--- config.mk ---
export PLATFORM = asap7
export DESIGN_NAME = imem_loader_flat
export DESIGN_NICKNAME = d
export VERILOG_FILES = /design/src/rtl/imem_loader_if.sv /design/src/rtl/imem_loader.sv /design/src/flat_wrapper.sv
export SDC_FILE = /design/constraint.sdc
export NUM_CORES = 1
export LEC_CHECK = 0
export BUFFER_PORTS_ARGS = -buffer_cell BUFx4_ASAP7_75t_R
export CAP_MARGIN = 40
export CORE_MARGIN = 1
export CORE_UTILIZATION = 44
export CORNER = WC
export CTS_BUF_LIST = BUFx4_ASAP7_75t_R
export DETAILED_ROUTE_END_ITERATION = 12
export PLACE_DENSITY_LB_ADDON = 0.08
export SLEW_MARGIN = 15
export SYNTH_ARGS = -nofsm -noshare
export SYNTH_HDL_FRONTEND = slang
export SYNTH_SLANG_ARGS = --single-unit
--- constraint.sdc ---
# times in ps, capacitances in fF
create_clock -name clk -period 430 [get_ports clk]
set_input_delay 21.5 -clock clk [delete_from_list [all_inputs] [get_ports clk]]
set_output_delay 21.5 -clock clk [all_outputs]
set_load 2 [all_outputs]
--- src/rtl/imem_loader_if.sv ---
// ============================================================================
// Module  : imem_loader_if
// Brief   : Control, byte-stream and instruction-memory write bus of imem_loader
// Rev     : 1.0
// ============================================================================
`default_nettype none

interface imem_loader_if #(
    parameter int ADDR_W = 10
) ();
    logic              start;
    logic [ADDR_W-1:0] word_count;
    logic              in_valid;
    logic [7:0]        in_data;
    logic              in_ready;
    logic              imem_we;
    logic [ADDR_W-1:0] imem_addr;
    logic [31:0]       imem_wdata;
    logic              cpu_hold;
    logic              done;
    logic              err;

    modport master (
        output start, word_count, in_valid, in_data,
        input  in_ready, imem_we, imem_addr, imem_wdata, cpu_hold, done, err
    );

    modport slave (
        input  start, word_count, in_valid, in_data,
        output in_ready, imem_we, imem_addr, imem_wdata, cpu_hold, done, err
    );
endinterface

`default_nettype wire

--- src/rtl/imem_loader.sv ---
// ============================================================================
// Module  : imem_loader
// Brief   : Assembles a little-endian byte stream into 32-bit words and writes
//           them to instruction memory while holding the CPU.
//           Optional checksum byte: define IMEM_LOADER_CHECKSUM_EN.
// Rev     : 1.0
// ============================================================================
`default_nettype none

module imem_loader #(
    parameter int ADDR_W    = 10,
    parameter int BASE_ADDR = 0
) (
    input  wire logic     clk,
    input  wire logic     reset,
    imem_loader_if.slave  bus
);

    localparam logic [ADDR_W-1:0] c_base_addr = ADDR_W'(BASE_ADDR);

`ifdef IMEM_LOADER_CHECKSUM_EN
    typedef enum logic [2:0] {
        S_IDLE  = 3'd0,
        S_RECV  = 3'd1,
        S_WRITE = 3'd2,
        S_DONE  = 3'd3,
        S_CHK   = 3'd4
    } state_t;
`else
    typedef enum logic [2:0] {
        S_IDLE  = 3'd0,
        S_RECV  = 3'd1,
        S_WRITE = 3'd2,
        S_DONE  = 3'd3
    } state_t;
`endif

    state_t            state_q, state_d;
    logic [1:0]        byte_idx_q, byte_idx_d;
    logic [ADDR_W-1:0] word_idx_q, word_idx_d;
    logic [ADDR_W-1:0] count_q, count_d;
    logic [31:0]       buf_q, buf_d;
`ifdef IMEM_LOADER_CHECKSUM_EN
    logic [7:0]        csum_q, csum_d;
    logic              err_q, err_d;
`endif

    always_ff @(posedge clk) begin
        if (reset) begin
            state_q    <= S_IDLE;
            byte_idx_q <= '0;
            word_idx_q <= '0;
            count_q    <= '0;
            buf_q      <= '0;
`ifdef IMEM_LOADER_CHECKSUM_EN
            csum_q     <= '0;
            err_q      <= 1'b0;
`endif
        end else begin
            state_q    <= state_d;
            byte_idx_q <= byte_idx_d;
            word_idx_q <= word_idx_d;
            count_q    <= count_d;
            buf_q      <= buf_d;
`ifdef IMEM_LOADER_CHECKSUM_EN
            csum_q     <= csum_d;
            err_q      <= err_d;
`endif
        end
    end

    always_comb begin
        state_d    = state_q;
        byte_idx_d = byte_idx_q;
        word_idx_d = word_idx_q;
        count_d    = count_q;
        buf_d      = buf_q;
`ifdef IMEM_LOADER_CHECKSUM_EN
        csum_d     = csum_q;
        err_d      = err_q;
`endif
        case (state_q)
            S_IDLE, S_DONE: begin
                if (bus.start) begin
                    count_d    = bus.word_count;
                    byte_idx_d = '0;
                    word_idx_d = '0;
`ifdef IMEM_LOADER_CHECKSUM_EN
                    csum_d     = '0;
                    err_d      = 1'b0;
`endif
                    state_d    = (bus.word_count == '0) ? S_DONE : S_RECV;
                end
            end
            // in_ready is high throughout RECV, so in_valid alone qualifies a transfer
            S_RECV: begin
                if (bus.in_valid) begin
                    buf_d[{byte_idx_q, 3'b000} +: 8] = bus.in_data;
                    byte_idx_d = byte_idx_q + 2'd1;
`ifdef IMEM_LOADER_CHECKSUM_EN
                    csum_d     = csum_q ^ bus.in_data;
`endif
                    if (byte_idx_q == 2'd3) begin
                        state_d = S_WRITE;
                    end
                end
            end
            S_WRITE: begin
                word_idx_d = word_idx_q + ADDR_W'(1);
                if (word_idx_d == count_q) begin
`ifdef IMEM_LOADER_CHECKSUM_EN
                    state_d = S_CHK;
`else
                    state_d = S_DONE;
`endif
                end else begin
                    state_d = S_RECV;
                end
            end
`ifdef IMEM_LOADER_CHECKSUM_EN
            S_CHK: begin
                if (bus.in_valid) begin
                    err_d   = (bus.in_data != csum_q);
                    state_d = S_DONE;
                end
            end
`endif
            default: state_d = S_IDLE;
        endcase
    end

    // Address and data are forced to zero outside WRITE so reset/idle show all-zero outputs
    assign bus.imem_we    = (state_q == S_WRITE);
    assign bus.imem_addr  = (state_q == S_WRITE) ? (c_base_addr + word_idx_q) : '0;
    assign bus.imem_wdata = (state_q == S_WRITE) ? buf_q : '0;
    assign bus.done       = (state_q == S_DONE);
    assign bus.cpu_hold   = (state_q != S_IDLE) && (state_q != S_DONE);
`ifdef IMEM_LOADER_CHECKSUM_EN
    assign bus.in_ready   = (state_q == S_RECV) || (state_q == S_CHK);
    assign bus.err        = err_q;
`else
    assign bus.in_ready   = (state_q == S_RECV);
    assign bus.err        = 1'b0;
`endif

endmodule

`default_nettype wire
--- src/flat_wrapper.sv ---
// flat-port wrapper written by rule: the top's interface ports become plain ports
module imem_loader_flat 
#(
    parameter int ADDR_W    = 10,
    parameter int BASE_ADDR = 0
)
  (clk, reset, bus_start, bus_word_count, bus_in_valid, bus_in_data, bus_in_ready, bus_imem_we, bus_imem_addr, bus_imem_wdata, bus_cpu_hold, bus_done, bus_err);
  imem_loader_if #(.ADDR_W(ADDR_W)) bus_i ();
  input  wire logic clk;
  input  wire logic reset;
  input wire logic [$bits(bus_i.start)-1:0] bus_start;
  input wire logic [$bits(bus_i.word_count)-1:0] bus_word_count;
  input wire logic [$bits(bus_i.in_valid)-1:0] bus_in_valid;
  input wire logic [$bits(bus_i.in_data)-1:0] bus_in_data;
  output wire logic [$bits(bus_i.in_ready)-1:0] bus_in_ready;
  output wire logic [$bits(bus_i.imem_we)-1:0] bus_imem_we;
  output wire logic [$bits(bus_i.imem_addr)-1:0] bus_imem_addr;
  output wire logic [$bits(bus_i.imem_wdata)-1:0] bus_imem_wdata;
  output wire logic [$bits(bus_i.cpu_hold)-1:0] bus_cpu_hold;
  output wire logic [$bits(bus_i.done)-1:0] bus_done;
  output wire logic [$bits(bus_i.err)-1:0] bus_err;
  assign bus_i.start = bus_start;
  assign bus_i.word_count = bus_word_count;
  assign bus_i.in_valid = bus_in_valid;
  assign bus_i.in_data = bus_in_data;
  assign bus_in_ready = bus_i.in_ready;
  assign bus_imem_we = bus_i.imem_we;
  assign bus_imem_addr = bus_i.imem_addr;
  assign bus_imem_wdata = bus_i.imem_wdata;
  assign bus_cpu_hold = bus_i.cpu_hold;
  assign bus_done = bus_i.done;
  assign bus_err = bus_i.err;
  imem_loader #(.ADDR_W(ADDR_W), .BASE_ADDR(BASE_ADDR)) u_core (.clk(clk), .reset(reset), .bus(bus_i));
endmodule
==> metrics.csv, run 1 <==
stage,metric,value,unit
timing,fin worst setup slack,-30.5,ps
routing,WL per Instance,1.88,um
yosys,Seq cells post-synth,56,
worst_setup_path,critical path startpoint category,flop,
power,Pleak,921,nW
yosys,mapped cell area,45.0,um^2
yosys,most common cell in the netlist,BUFx2,
yosys,Synth top cells by count,"BUFx2 (67), DFFHQNx1 (56), NAND2x1 (50)",
layout,final instance count without filler cells,509,
routing,DRC,0,
yosys,share of the synthesized area in the top cell type,0.363,
yosys,Avg Inst Size Synth,0.123,um^2
timing,Setup Viol. Count Final,3,
routing,DRT Pass-1 Iters,4,
routing,Routed Antenna Nets,0,
routing,Total Wirelength,955,um
clocking,Worst-path clk slew,51,ps
worst_setup_path,crit end category,flop,
timing,Rel. slew slack,0.390,
clocking,Sink Count,56,
outcome,status,"complete, but fails checks",
clocking,CTS max path bufs,2,
place,gpl congestion,0.556,
yosys,ys flop type,DFFHQNx1,
layout,Area growth syn-to-layout,28.1,%
place,Port Buf Inserts,67,
layout,fin nets,456,
timing,post-layout minimum cycle time,461,ps
worst_setup_path,CP cell instances,OR5x2 -> OR4x2 -> OR2x2 -> XNOR2x1 -> OR5x1 -> AOI21x1,
global_route,GRT Total Usage,0.0780,
worst_setup_path,Crit path largest cell delay,104,ps
yosys,Area contributors post-synth,"DFFHQNx1 (36%), OA211x2 (11%), BUFx2 (11%)",
outcome,violated checks,setup timing,
die,die area,147,um^2
layout,"Design Area, Final",57.6,um^2
layout,ant diodes,0,
worst_setup_path,"delay-heaviest family, CP",simple AND/OR/NAND/NOR gates,
timing,final setup TNS,-38.4,ps
layout,share of cells above drive strength 1,0.520,
worst_setup_path,CP max-delay cell,OR5x2,
layout,Fillers,577,
die,IO Count,69,
yosys,Syn Nets,389,
timing,Slew @ Worst Pin,195,ps
power,Peak supply drop,2.37,mV
global_route,wire length of the first global-routing pass,1.48,mm
clocking,CTS buffer count,5,
worst_setup_path,crit path kind,flop to flop,
global_route,largest net degree at the start of global routing,46,
place,Post-Place Cells,467,
routing,DRT iter0 DRCs,63,
timing,"Hold Violations, Final",0,
worst_setup_path,R2R Setup Slk,-31,ps
timing,RSZ-0062 raised after global routing,yes,
yosys,Synth Warn #,1,
clocking,CTS tree,built,
flow_run,max_cap viols,0,
worst_setup_path,CP bufs+invs,0,
yosys,"area leader, netlist",DFFHQNx1,
yosys,Synth Instances,367,
timing,Max Slew Vio Count,0,
die,core area,100,um^2
place,"Cell Area, Placed",51.2,um^2
clocking,Root Buffer,BUFx4,
worst_setup_path,worst path required time,498,ps
worst_setup_path,WP data arrival,529,ps
die,Site Rows,37,
timing,Clock Skew,7.08,ps
layout,Final Util,0.574,
power,Power per Cell Area,5470,nW/um^2
routing,DR vias,3272,
global_route,vias in the first global route,3155,
die,Die Ht,12.1,um
die,Initial Util,0.448,
yosys,sequential fraction of the synthesis area,0.363,
routing,drt via density,6.43,
die,die width,12.1,um
worst_hold_path,Worst Hold Class,primary input to flop,
timing,Max Freq,2170,MHz
clocking,Worst-Skew Late Latency,90,ps
timing,Tcrit/Tclk final,1.07,
clocking,CTS HTree Levels,2,
global_route,grt total ovfl,0,
yosys,Synth cell types,28,
worst_setup_path,Worst Path Max Fanout,5,
yosys,Post-synth ARST share,0,
place,placed wire-length estimate,666,um
-- area by class of cell --
class	count	area, um^2	share of cell area
multi-input combinational	222	23.7	0.411
sequential	56	16.3	0.283
timing repair buffer	128	13.5	0.234
tap	74	2.16	0.0374
inverter	20	0.933	0.0162
clock buffer	5	0.510	0.00885
clock inverter	3	0.496	0.00860
tie	1	0.0437	0.000759
-- cells in the final DEF (no fill, tap or decap), types with 2 or more instances in the layout --
cell type	instances
INVx2	2
XNOR2x2	6
AND2x2	3
OA21x2	4
XOR2x2	7
OR3x1	14
BUFx12f	4
AOI21x1	8
BUFx2	46
BUFx4	47
AO32x1	2
BUFx3	5
INVx4	2
XNOR2x1	3
BUFx4f	5
NAND2x1	49
OA211x2	42
OR5x1	2
OR2x2	3
DFFHQNx1	56
INVx1	17
NOR2x1	27
AO21x1	9
AND3x1	14
OR4x1	5
BUFx6f	26
NOR2x2	15
-- layer usage --
| layer | vias up | wire length [um] | global-route usage |
|---|---|---|---|
| M7 | - | 0 | 0 |
| M6 | 0 | 0 | 0 |
| M5 | 0 | 36 | 0.0260 |
| M4 | 40 | 68 | 0.0259 |
| M3 | 178 | 492 | 0.164 |
| M2 | 1746 | 358 | 0.163 |
| M1 | 1308 | - | - |
-- report_power, final --
part | internal, mW | leakage, nW | total [mW] | switching [mW]
clock | 0.0207 | 13.9 | 0.0644 | 0.0438
sequential | 0.135 | 145 | 0.143 | 0.00838
combinational | 0.0555 | 762 | 0.107 | 0.0512
-- final timing paths --
kind | startpoint | endpoint | cells past startpoint
worst min-delay path | bus_start | u_core.byte_idx_q[0]$_SDFFE_PP0P_ | 4
worst max-delay path | u_core.word_idx_q[4]$_SDFFE_PP0P_ | u_core.state_q[1]$_SDFFE_PP0P_ | 6
worst max register to register | u_core.word_idx_q[4]$_SDFFE_PP0P_ | u_core.state_q[1]$_SDFFE_PP0P_ | 6
worst min register to register | u_core.word_idx_q[8]$_SDFFE_PP0P_ | u_core.word_idx_q[8]$_SDFFE_PP0P_ | 2
-- sequential cells by signal, summed over array words and instances, names as in the netlist --
name,cells
u_core.count_q,10
u_core.byte_idx_q,2
u_core.buf_q,32
u_core.word_idx_q,10
u_core.state_q,2
-- cell families (layout without fill, tap and decap cells) --
| group | Yosys count | after routing | share of synthesized area |
|---|---|---|---|
| compound gates | 68 | 68 | 0.171 |
| xor+xnor | 16 | 16 | 0.0580 |
| fa+ha+maj | 1 | 1 | 0.00292 |
| buf+inv | 88 | 156 | 0.131 |
| flops | 56 | 56 | 0.363 |
| other cells | 1 | 1 | 0.000972 |
| simple gates | 137 | 137 | 0.273 |
-- worst reg2reg max path: stages (launching register included) --
cell      delay, ps
DFFHQNx1         89
OR5x2           104
OR4x2            82
OR2x2            45
XNOR2x1          31
OR5x1            70
AOI21x1          19
-- repair_timing --
action	4_1_cts	5_1_grt
gates resized for setup	13	76
endpoints found under the setup margin	36	36
cloned	2	1
hold buffers	22	0
pin swaps	8	1
endpoints found under the hold margin	54	0
setup buffers	3	9
-- through the flow --
step,power [mW],setup slack (ps),hold slack (ps)
global placement,0.234,-22.4,74.3
floorplan,0.220,-52.8,16.4
global route,0.325,-43.0,9.35
detailed placement,0.234,-27.8,74.9
finish,0.315,-30.5,10.7
CTS,0.302,-29.7,9.61
No activity file was read; power rests on OpenSTA's default activity.
==> inputs of run 2 (changes only) <==
--- a/config.mk
+++ b/config.mk
@@ -5,13 +5,13 @@
 export SDC_FILE = /design/constraint.sdc
 export NUM_CORES = 1
 export LEC_CHECK = 0
-export BUFFER_PORTS_ARGS = -buffer_cell BUFx4_ASAP7_75t_R
 export CAP_MARGIN = 40
 export CORE_MARGIN = 1
 export CORE_UTILIZATION = 44
 export CORNER = WC
 export CTS_BUF_LIST = BUFx4_ASAP7_75t_R
 export DETAILED_ROUTE_END_ITERATION = 12
+export DONT_BUFFER_PORTS = 1
 export PLACE_DENSITY_LB_ADDON = 0.08
 export SLEW_MARGIN = 15
 export SYNTH_ARGS = -nofsm -noshare
==> run 2 against run 1 <==
The flow finishes with violations (hold timing, setup timing). Worst setup slack gained 3.2 ps. First-iteration DRC count grew 7.9%. Combinational power shrank 13%. Total power shrank 6.7%. Sequential cell count is the same. Final area shrank 13%. Register-to-register slack gained 3 ps. Critical path depth is the same. Largest cell class unchanged. Highest routed layer unchanged.
==> metrics.csv, run 2 (synthesis results as in run 1) <==
stage,metric,value,unit
place,Port Buf Inserts,0,
place,"Cell Area, Placed",44.6,um^2
die,Site Rows,37,
timing,Clock Skew,5.73,ps
layout,max reg flops,32,
place,gpl congestion,0.576,
layout,fin nets,425,
worst_hold_path,hold_sp,reset,
timing,Max Freq,2190,MHz
place,placed wire-length estimate,652,um
clocking,CTS tree,built,
layout,"commonest non-fill, non-tap cell in the layout",BUFx2,
outcome,status,"complete, but fails checks",
worst_setup_path,critical path startpoint category,flop,
worst_setup_path,crit end category,flop,
worst_setup_path,crit path launch,u_core.word_idx_q[0]$_SDFFE_PP0P_,
timing,fin worst setup slack,-27.3,ps
clocking,Worst-Skew Late Latency,86,ps
routing,DRT Pass-1 Iters,3,
clocking,Worst-path clk slew,46,ps
layout,Fillers,556,
timing,Setup Viol. Count Final,1,
die,Initial Util,0.448,
routing,DR WL M4,78,um
timing,worst hold slack,-85.5,ps
worst_setup_path,Worst Path Max Fanout,5,
routing,DR WL M3,468,um
layout,area occupied by multi-input gates,22.8,um^2
worst_setup_path,crit path kind,flop to flop,
power,Pleak,660,nW
worst_setup_path,worst path required time,496,ps
layout,final instance count without filler cells,478,
place,Post-Place Cells,404,
routing,WL per Instance,1.97,um
routing,DR vias,3176,
die,die area,147,um^2
die,core area,100,um^2
layout,"Design Area, Final",50.4,um^2
flow_run,max_cap viols,0,
layout,Top reg by flops,u_core.buf_q,
layout,ant diodes,0,
worst_hold_path,Worst Hold Class,primary input to flop,
layout,share of cells above drive strength 1,0.443,
power,Power per Cell Area,5830,nW/um^2
routing,DRC,0,
timing,Tcrit/Tclk final,1.06,
timing,"Hold Violations, Final",11,
worst_setup_path,r2r startpoint,u_core.word_idx_q[0]$_SDFFE_PP0P_,
die,die width,12.1,um
clocking,Root Buffer,BUFx4,
power,Peak supply drop,2.41,mV
routing,DRT iter0 DRCs,68,
place,Setup WS pre-CTS,-27.4,ps
global_route,largest net degree at the start of global routing,46,
global_route,grt total ovfl,0,
global_route,GRT Total Usage,0.0779,
routing,drt via density,6.64,
layout,Area growth syn-to-layout,12.0,%
layout,biggest regs,"u_core.buf_q (32), u_core.count_q (10), u_core.word_idx_q (10)",
global_route,vias in the first global route,3029,
die,Die Ht,12.1,um
clocking,CTS Hold Bufs,60,
clocking,CTS HTree Levels,2,
timing,post-layout minimum cycle time,457,ps
timing,Rel. slew slack,0.351,
worst_setup_path,R2R Setup Slk,-27,ps
routing,Total Wirelength,941,um
timing,Max Slew Vio Count,0,
die,IO Count,69,
routing,M2 Routed Length,350,um
global_route,wire length of the first global-routing pass,1.46,mm
timing,Slew @ Worst Pin,208,ps
routing,Routed Antenna Nets,0,
clocking,CTS max path bufs,2,
outcome,violated checks,"hold timing, setup timing",
clocking,Sink Count,56,
layout,"commonest non-fill, non-tap cells in the layout","BUFx2 (86), DFFHQNx1 (56), NAND2x1 (49), NOR2x1 (42), OA211x2 (42)",
timing,RSZ-0062 raised after global routing,yes,
clocking,CTS buffer count,5,
worst_setup_path,WP data arrival,523,ps
layout,Seq. cell area,16.3,um^2
run 2: changes by cell type in the layout (fill, tap and decap cells not counted), sizes merged:
cell	previous run	this run
INV	22	23
CKINVDC	1	0
BUF	133	102
run 2: what timing repair did:
| item | 4_1_cts | 5_1_grt |
|---|---|---|
| endpoints found under the hold margin | 54 | 11 |
| endpoints found under the setup margin | 36 | 22 |
| cloned | 0 | 1 |
| setup buffers | 3 | 2 |
| gates resized for setup | 3 | 9 |
| pin swaps | 7 | 8 |
run 2: final timing paths:
| check | end | depth (start not counted) |
|---|---|---|
| setup / recovery | u_core.state_q[1]$_SDFFE_PP0P_ | 6 |
| hold / removal | u_core.word_idx_q[6]$_SDFFE_PP0P_ | 1 |
| setup reg to reg | u_core.state_q[1]$_SDFFE_PP0P_ | 6 |
| hold reg to reg | u_core.word_idx_q[6]$_SDFFE_PP0P_ | 2 |
run 2: per-stage QoR:
stage / power, mW / utilization / TNS, ps
after floorplan: 0.220 / - / -52.8
after global placement: 0.225 / 0.444 / -27.0
after detailed placement: 0.225 / 0.444 / -27.4
after CTS: 0.292 / 0.498 / -27.9
after global routing: 0.304 / 0.502 / -43.2
final: 0.294 / 0.502 / -27.3
run 2: layout make-up:
| class | instances | share of cell area |
|---|---|---|
| sequential | 56 | 0.324 |
| tie | 1 | 0.000868 |
| timing repair buffer | 97 | 0.148 |
| clock buffer | 5 | 0.0101 |
| tap | 74 | 0.0428 |
| multi-input combinational | 222 | 0.452 |
| inverter | 20 | 0.0182 |
| clock inverter | 3 | 0.00463 |
run 2: critical path, stage by stage, from the launching register on:
cell and delay, ps:
DFFHQNx1 87, OR5x2 104, OR2x6 49, XNOR2x1 31, OR5x1 70, OR5x1 76
AOI21x1 20
run 2: layer usage:
| layer | vias up | GRT usage | share of wire |
|---|---|---|---|
| M7 | - | 0 | 0 |
| M6 | 0 | 0 | 0 |
| M5 | 0 | 0.0279 | 0.047 |
| M4 | 43 | 0.0265 | 0.083 |
| M3 | 169 | 0.164 | 0.50 |
| M2 | 1719 | 0.160 | 0.37 |
| M1 | 1245 | - | - |
run 2: where the power goes:
part | leakage (nW) | internal [mW] | total, mW | switching (mW)
Sequential | 145 | 0.135 | 0.142 | 0.00770
Combinational | 503 | 0.0458 | 0.0926 | 0.0463
Clock | 11.8 | 0.0191 | 0.0589 | 0.0399
Total | 660 | 0.199 | 0.294 | 0.0938
